[src/rtl/c2_pkg.sv]
// c2_pkg: shared constants, command and state enums for the C2 initiator.
// Optional response watchdog is enabled by defining C2_TIMEOUT_EN.
package c2_pkg;

    localparam int MEM_ADDR_SIZE     = 19;
    localparam int CACHE_OFFSET_SIZE = 4;
    localparam int BUS_SIZE          = 16;
    localparam int CACHE_LINE_SIZE   = 16;
    localparam int TIMEOUT_CYCLES    = 64;

    localparam int LINE_ADDR_W = MEM_ADDR_SIZE - CACHE_OFFSET_SIZE;
    localparam int LINE_W      = CACHE_LINE_SIZE * 8;
    localparam int BEATS       = LINE_W / BUS_SIZE;
    localparam int BEAT_W      = $clog2(BEATS);

    typedef enum logic [1:0] {
        C2_NOP      = 2'd0,
        C2_RESPONSE = 2'd1,
        C2_READ     = 2'd2,
        C2_WRITE    = 2'd3
    } c2_cmd_e;

    typedef enum logic [2:0] {
        S_IDLE,
        S_WR_BEAT,
        S_WAIT_WACK,
        S_RD_CMD,
        S_WAIT_RDATA,
        S_DONE
    } c2_state_e;

endpackage

[src/rtl/c2_line_serdes.sv]
// c2_line_serdes: line shift register (load / shift-out / shift-in)
// with the 3-bit beat counter; beat 0 lives in the low bits.
module c2_line_serdes
    import c2_pkg::*;
(
    input  logic                clk,
    input  logic                reset,
    input  logic                load,
    input  logic                shift_out,
    input  logic                shift_in,
    input  logic [LINE_W-1:0]   load_data,
    input  logic [BUS_SIZE-1:0] beat_in,
    output logic [BUS_SIZE-1:0] beat_out,
    output logic [LINE_W-1:0]   line_shifted,
    output logic [BEAT_W-1:0]   beat_cnt
);

    logic [LINE_W-1:0] line_q;

    assign beat_out     = line_q[BUS_SIZE-1:0];
    assign line_shifted = {beat_in, line_q[LINE_W-1:BUS_SIZE]};

    always_ff @(posedge clk or posedge reset) begin
        if (reset) begin
            line_q   <= '0;
            beat_cnt <= '0;
        end else if (load) begin
            line_q   <= load_data;
            beat_cnt <= '0;
        end else if (shift_out) begin
            line_q   <= {{BUS_SIZE{1'b0}}, line_q[LINE_W-1:BUS_SIZE]};
            beat_cnt <= beat_cnt + 1'b1;
        end else if (shift_in) begin
            line_q   <= line_shifted;
            beat_cnt <= beat_cnt + 1'b1;
        end
    end

endmodule

[src/rtl/c2_initiator.sv]
// c2_initiator: cache-side C2 bus master, one whole-line read/write per request.
// Define C2_TIMEOUT_EN to add the response watchdog (resp_err on expiry).
module c2_initiator
    import c2_pkg::*;
(
    input  logic                   clk,
    input  logic                   reset,
    input  logic                   req_valid,
    input  logic                   req_write,
    input  logic [LINE_ADDR_W-1:0] req_addr,
    input  logic [LINE_W-1:0]      req_wdata,
    output logic                   req_ready,
    output logic                   resp_valid,
    output logic [LINE_W-1:0]      resp_rdata,
    output logic                   resp_err,
    output logic [LINE_ADDR_W-1:0] c2_addr,
    output logic [1:0]             c2_cmd_out,
    output logic                   c2_cmd_oe,
    input  logic [1:0]             c2_cmd_in,
    output logic [BUS_SIZE-1:0]    c2_data_out,
    output logic                   c2_data_oe,
    input  logic [BUS_SIZE-1:0]    c2_data_in
);

    c2_state_e              state_q, state_d;
    logic [LINE_ADDR_W-1:0] addr_q;
    logic [LINE_W-1:0]      rdata_q;
    logic                   load, shift_out, shift_in;
    logic [BUS_SIZE-1:0]    beat_out;
    logic [LINE_W-1:0]      line_shifted;
    logic [BEAT_W-1:0]      beat_cnt;
    logic                   rsp, last_beat, to_fire;

    assign rsp       = (c2_cmd_in == C2_RESPONSE);
    assign last_beat = (beat_cnt == BEAT_W'(BEATS - 1));

    c2_line_serdes u_serdes (
        .clk          (clk),
        .reset        (reset),
        .load         (load),
        .shift_out    (shift_out),
        .shift_in     (shift_in),
        .load_data    (req_wdata),
        .beat_in      (c2_data_in),
        .beat_out     (beat_out),
        .line_shifted (line_shifted),
        .beat_cnt     (beat_cnt)
    );

    always_comb begin
        state_d   = state_q;
        load      = 1'b0;
        shift_out = 1'b0;
        shift_in  = 1'b0;
        unique case (state_q)
            S_IDLE: begin
                if (req_valid) begin
                    load    = 1'b1;
                    state_d = req_write ? S_WR_BEAT : S_RD_CMD;
                end
            end
            S_WR_BEAT: begin
                shift_out = 1'b1;
                if (last_beat) state_d = S_WAIT_WACK;
            end
            S_WAIT_WACK: begin
                if (rsp || to_fire) state_d = S_DONE;
            end
            S_RD_CMD: state_d = S_WAIT_RDATA;
            S_WAIT_RDATA: begin
                if (rsp) begin
                    shift_in = 1'b1;
                    if (last_beat) state_d = S_DONE;
                end else if (to_fire) begin
                    state_d = S_DONE;
                end
            end
            S_DONE:  state_d = S_IDLE;
            default: state_d = S_IDLE;
        endcase
    end

    // Bus drive decodes straight from state so reset drops oe at once.
    always_comb begin
        c2_cmd_out  = C2_NOP;
        c2_cmd_oe   = 1'b0;
        c2_data_out = '0;
        c2_data_oe  = 1'b0;
        unique case (1'b1)
            (state_q == S_WR_BEAT): begin
                c2_cmd_out  = C2_WRITE;
                c2_cmd_oe   = 1'b1;
                c2_data_out = beat_out;
                c2_data_oe  = 1'b1;
            end
            (state_q == S_RD_CMD): begin
                c2_cmd_out = C2_READ;
                c2_cmd_oe  = 1'b1;
            end
            default: ;
        endcase
    end

    assign req_ready  = (state_q == S_IDLE);
    assign resp_valid = (state_q == S_DONE);
    assign resp_rdata = rdata_q;
    assign c2_addr    = (state_q == S_IDLE) ? '0 : addr_q;

    always_ff @(posedge clk or posedge reset) begin
        if (reset) begin
            state_q <= S_IDLE;
            addr_q  <= '0;
            rdata_q <= '0;
        end else begin
            state_q <= state_d;
            if (load) addr_q <= req_addr;
            if (shift_in && last_beat) rdata_q <= line_shifted;
            else if (to_fire) rdata_q <= '0;
        end
    end

`ifdef C2_TIMEOUT_EN
    localparam int WD_W = $clog2(TIMEOUT_CYCLES + 1);

    logic [WD_W-1:0] wd_q;
    logic            err_q;
    logic            waiting;

    assign waiting  = (state_q == S_WAIT_WACK) || (state_q == S_WAIT_RDATA);
    assign to_fire  = waiting && !rsp && (wd_q == WD_W'(TIMEOUT_CYCLES - 1));
    assign resp_err = (state_q == S_DONE) && err_q;

    // Count only silent wait cycles; any RESPONSE restarts the window.
    always_ff @(posedge clk or posedge reset) begin
        if (reset) begin
            wd_q  <= '0;
            err_q <= 1'b0;
        end else begin
            if (!waiting || rsp) wd_q <= '0;
            else                 wd_q <= wd_q + 1'b1;
            if (waiting) err_q <= to_fire;
        end
    end
`else
    assign to_fire  = 1'b0;
    assign resp_err = 1'b0;
`endif

endmodule

[config.mk]
export PLATFORM = asap7
export DESIGN_NAME = c2_initiator
export DESIGN_NICKNAME = d
export VERILOG_FILES = /design/src/rtl/c2_pkg.sv /design/src/rtl/c2_line_serdes.sv /design/src/rtl/c2_initiator.sv
export SDC_FILE = /design/constraint.sdc
export NUM_CORES = 1
export LEC_CHECK = 0
export BUFFER_PORTS_ARGS = -buffer_cell BUFx2_ASAP7_75t_R
export CORE_ASPECT_RATIO = 0.75
export CORE_MARGIN = 1
export CORE_UTILIZATION = 40
export CORNER = BC
export DETAILED_ROUTE_END_ITERATION = 6
export GPL_ROUTABILITY_DRIVEN = 1
export PLACE_DENSITY = 0.63
export SETUP_SLACK_MARGIN = 40.0
export SLEW_MARGIN = 30
export SYNTH_ARGS = -nofsm -noshare
export SYNTH_HDL_FRONTEND = slang
export SYNTH_SLANG_ARGS = --single-unit
[constraint.sdc]
# times in ps, capacitances in fF
create_clock -name clk -period 554 [get_ports clk]
set_input_delay 27.7 -clock clk [delete_from_list [all_inputs] [get_ports clk]]
set_output_delay 27.7 -clock clk [all_outputs]
set_load 0.5 [all_outputs]
==> impl_metrics.ini, run 1 <==
[run_status]
status = complete, no violations

[placed_design]
port-buffer-count = 329
dp_slack_ps = 214
placed_cells_incl_taps = 2074
globalplace.congestion = 0.592
dp_hpwl_um = 3720

[layout]
final_cell_mix = BUFx2, DFFASRHQNx1, TIEHIx1
nFillCells = 2686
area.sequential_um2 = 105
layout_commonest_cell = BUFx2
fin_nets = 2318
drive_above_1_share_pct = 42.7
diodes = 0
multi_input_area_um2 = 84.4
instances_no_fill = 2344
area_growth_pct = 29.3

[drt]
via_per_inst = 6.78
top_layer_used = M5
drc = 0
ant_nets = 0
drtPass1Iterations = 4
vias = 15900
wirelength_um = 5390
wl_m4_um = 502
avgRoutedWirePerCell_um = 2.30
wl_m3_um = 2610
drt_iter0_drc = 354
wl_m2_um = 2060

[setup_path]
cp-start-kind = flop
worstSetupPathType = reg -> reg
crit_fanout = 48
cp.required_ps = 611
critPathCaptureType = flop
cp.arrival_ps = 418

[floorplan]
die_x_um = 28.1
die_area_um2 = 606
row_count = 72
coreArea_um2 = 506
ios = 331
dieHeight_um = 21.6
start_util_pct = 40.4

[yosys]
yosysUniqueCellTypes = 29
mappedNetlistArea_um2 = 204
yosys_register_bits = 277
seq_area_frac_synth_pct = 51.4
syn-instance-count = 1377
avgSynthCellArea_um2 = 0.148
yosys_warnings = 1

[cts]
cts_buffer_depth = 3
cts_inserted_buffers = 16
path_clk_slew_ps = 16
clock_latency_ps = 68
cts_tree = done
cts_root_buffer = BUFx8
clock_sinks = 277
htreeDepth = 1
cts_resized = 0

[global_routing]
grt_max_degree = 119
grt_pass1_wl_um = 8240
grt_overflow = 0
track_usage_pct = 10.6
grt_pass1_vias = 14800

[timing]
rsz0062_at_grt = no
setup_tns_ps = 0
setup_slack_ps = 193
min_period_ps = 361
drv_slew = 0
fin_skew_ps = 8.88
fmax_mhz = 2770
setup_viol = 0
worst_pin_slew_ps = 230
fin_crit_sh_pct = 65.1
hold_viol_final = 0
slew_headroom_pct = 28.1

[worst_hold_path]
hold_class = in -> reg

[pwr]
peakVddDrop_v = 0.00398
p_leak_nw = 154
p_per_area_nw_per_um2 = 13600

[flow_run]
max_cap_violations = 0
-- through the flow --
step | total power (W) | utilization [%] | cell area (um2) | hold slack [ps]
after floorplan | 0.00264 | - | 216 | 29.7
after global placement | 0.00291 | 47.3 | 239 | 40.5
after detailed placement | 0.00293 | 47.3 | 239 | 41.0
after CTS | 0.00359 | 52.0 | 263 | 0.514
after global routing | 0.00372 | 52.2 | 264 | 0.757
final | 0.00360 | 52.2 | 264 | 2.05
-- layout make-up --
cell class,count,share of cell area (%)
clock buffers,22,2.25
clock inverters,6,0.292
inverters,138,2.32
multi-input cells,852,31.9
flip-flops and latches,277,39.7
well taps,181,2.00
tie cells,278,4.60
repair buffers,590,16.9
-- cell families after synthesis --
logic type,count (synthesis),synth area share [%]
AO/OA/AOI/OAI,282,16.0
flip-flops,277,51.4
AND/OR/NAND/NOR,570,25.3
other,2,0.0428
buffers and inverters,246,7.31
-- synthesized netlist by cell type --
cell type	instances	area share [%]
AO32x1	17	0.97
BUFx2	61	2.2
BUFx3	39	1.7
OA21x2	31	1.5
BUFx4f	5	0.29
BUFx6f	3	0.21
OR4x1	3	0.15
OA31x2	1	0.11
DFFASRHQNx1	277	51
OA211x2	3	0.17
AOI21x1	224	13
AO31x2	1	0.11
NAND2x1	147	6.3
OAI21x1	1	0.057
AND4x1	114	5.7
AO21x1	2	0.086
NAND2x2	1	0.071
NOR2x1	34	1.5
AND3x1	2	0.086
AND5x1	1	0.057
OAI22x1	2	0.14
TIEHIx1	1	0.021
OR5x1	1	0.057
TIELOx1	1	0.021
AND2x2	115	4.9
INVx1	136	2.9
OR3x1	4	0.17
OR2x2	148	6.3
INVx2	2	0.057
-- per-layer routing --
metal	track usage, %	vias up
M3	21.3	1067
M4	2.64	239
M6	0	0
M5	2.34	0
M2	25.6	8845
M1	-	5734
M7	0	-
-- flip-flops by register name (all words and copies together), names as in the netlist --
register           flops
addr_q                15
state_q                3
u_serdes.beat_cnt      3
u_serdes.line_q      128
resp_rdata           128
-- timing repair --
action | 4_1_cts | 5_1_grt
setup buffers | 0 | 0
hold buffers | 237 | 2
setup endpoints to repair | 0 | 0
hold endpoints to repair | 192 | 35
-- worst max-delay path, cell delays in order (launching register included) --
cell	delay, ps
DFFASRHQNx1	70
AO31x2	58
NAND2x2	98
BUFx6f	38
AOI21x1	15
-- report_power, final --
part / leakage [nW] / switching, W / internal (W) / total (W)
clock: 6.30 / 0.000280 / 0.000307 / 0.000587
combinational: 114 / 0.000767 / 0.000815 / 0.00158
sequential: 34.3 / 0.000305 / 0.00112 / 0.00143
-- path summary, 6_finish.rpt --
check                                           from                   to  slack (ps)  cells after the start
worst max-delay path                      state_q[2]   u_serdes.line_q[8]         193                      4
worst min-delay path                   req_wdata[75]  u_serdes.line_q[75]           2                      4
worst max register to register            state_q[2]   u_serdes.line_q[8]         193                      4
worst min register to register  u_serdes.line_q[124]      resp_rdata[108]          37                      1
max in group asynchronous                      reset       resp_rdata[97]         415                      6
min in group asynchronous                      reset       resp_rdata[55]           8                      5
Power figures use the tool's default switching activity.
==> run 2, diff against run 1 <==
==> constraint.sdc (replaced) <==
# times in ps, capacitances in fF
create_clock -name clk -period 330 [get_ports clk]
set_input_delay 16.5 -clock clk [delete_from_list [all_inputs] [get_ports clk]]
set_output_delay 16.5 -clock clk [all_outputs]
set_load 0.5 [all_outputs]
==> run 2 against run 1 <==
Clock power up 63%. Critical path depth did not move. Worst setup slack worse by 130 ps. Global-route usage up 0.53 points. Non-clock buffer count rose by 169. Sequential power rose by 67%. Sequential share of layout area decreased by 1.7 points. Clock-buffer cell count down 1. Register-to-register slack got worse by 130 ps. Via count grew 5.9%. Largest cell class unchanged.
==> impl_metrics.ini, run 2 (synthesis gave the netlist of run 1 again) <==
[cts]
clock_latency_ps = 67
cts_inserted_buffers = 16
cts_root_buffer = BUFx8
cts_resized = 0
cts_tree = done
path_clk_slew_ps = 16
clock_sinks = 277
cts_buffer_depth = 3
htreeDepth = 1

[drt]
via_per_inst = 6.69
wl_m4_um = 507
vias = 16800
drtPass1Iterations = 4
drc = 0
wl_m3_um = 2820
wirelength_um = 5650
ant_nets = 0
avgRoutedWirePerCell_um = 2.25
drt_iter0_drc = 410
wl_m2_um = 2090

[timing]
slew_headroom_pct = 41.4
hold_viol_final = 0
setup_viol = 0
fin_crit_sh_pct = 82.2
min_period_ps = 271
fmax_mhz = 3690
timing.hold.ws_ps = 0.0277
worst_pin_slew_ps = 187
setup_tns_ps = 0
fin_skew_ps = 7.04
drv_slew = 0
rsz0062_at_grt = no

[worst_hold_path]
hold_class = in -> async

[floorplan]
die_x_um = 28.1
start_util_pct = 40.4
dieHeight_um = 21.6
row_count = 72
coreArea_um2 = 506
ios = 331
die_area_um2 = 606

[layout]
area_growth_pct = 34.9
final_cell_mix = BUFx2, DFFASRHQNx1, TIEHIx1
final_util_pct = 54.5
drive_above_1_share_pct = 46.9
diodes = 0
fin_area_um2 = 276
multi_input_area_um2 = 84.4
area.sequential_um2 = 105
layout_commonest_cell = BUFx2
instances_no_fill = 2513
nFillCells = 2612
fin_nets = 2487

[placed_design]
placed_area_um2 = 240
placed_cells_incl_taps = 2082
globalplace.congestion = 0.579
port-buffer-count = 329
dp_hpwl_um = 3720

[setup_path]
cp-start-kind = flop
critPathCaptureType = primary output
cp.required_ps = 314
cp.arrival_ps = 255
reg2reg_from = state_q[2]
regToRegSetupSlack_ps = 61
r2r_cells = 5
critical-path-slowest-cell = DFFASRHQNx1
crit_buf_inv = 2
reg2reg_to = u_serdes.line_q[49]
crit_path_end = c2_data_oe
critical_path.startpoint = state_q[2]
worstSetupPathType = reg -> out
crit_path_cell_trace = NAND2x1 > OR2x2 > INVx1 > BUFx2
cpPeakStageDelay_ps = 69
crit_cells = 4
crit_family = simple AND/OR/NAND/NOR gates
crit_fanout = 18

[global_routing]
grt_pass1_vias = 16000
grt_pass1_wl_um = 8690
grt_max_degree = 90
track_usage_pct = 11.1
grt_overflow = 0

[pwr]
p_per_area_nw_per_um2 = 21900
peakVddDrop_v = 0.00696
p_leak_nw = 162

[flow_run]
max_cap_violations = 0

[run_status]
status = complete, no violations
## run 2: cell types whose count changed in the layout (fill, tap and decap cells not counted), sizes merged
cell,delta
BUF,+168
CKINVDC,-1
INV,+2
## run 2: report_power, final
part	switching (W)	internal (W)
Combinational	0.00132	0.00139
Clock	0.000470	0.000484
Sequential	0.000512	0.00188
Total	0.00230	0.00375
## run 2: final cells by class
type	count	share of cell area (%)
clock buffers	21	2.02
clock inverters	7	0.233
inverters	138	2.22
multi-input cells	852	30.6
flip-flops and latches	277	38.1
well taps	181	1.91
tie cells	278	4.41
repair buffers	759	20.5
## run 2: worst min path at each step
stage              startpoint              endpoint  slack [ps]  depth (start not counted)
4_1_cts         req_wdata[28]   u_serdes.line_q[28]         0.2                          5
3_5_place_dp   req_wdata[125]  u_serdes.line_q[125]          31                          2
2_1_floorplan  req_wdata[112]  u_serdes.line_q[112]          18                          1
5_1_grt         req_wdata[78]   u_serdes.line_q[78]         0.3                          5
6_report                reset   u_serdes.line_q[49]        0.03                          5
3_3_place_gp   req_wdata[114]  u_serdes.line_q[114]          30                          2
## run 2: routing by layer
metal	GRT usage [%]	part of all wire (%)
M3	23.1	50
M5	2.58	4.2
M4	2.33	9.0
M7	0	0
M2	26.3	37
M6	0	0
## run 2: per-stage QoR
stage	setup slack [ps]	power [W]
5_1_grt	49.1	0.00625
4_1_cts	56.1	0.00604
3_5_place_dp	90.5	0.00492
2_1_floorplan	53.5	0.00443
3_3_place_gp	93.8	0.00490
6_report	58.8	0.00605
## run 2: repair_timing
action	CTS	global route
endpoints found under the setup margin	0	0
hold endpoints to repair	201	1
setup buffers	0	0
hold buffers	402	1
## run 2: worst register-to-register path, stage delays in order (launching register included)
cell and delay (ps):
DFFASRHQNx1 70, AND4x2 52, BUFx6f 27, OR2x2 80
AND4x1 24, AOI21x1 8
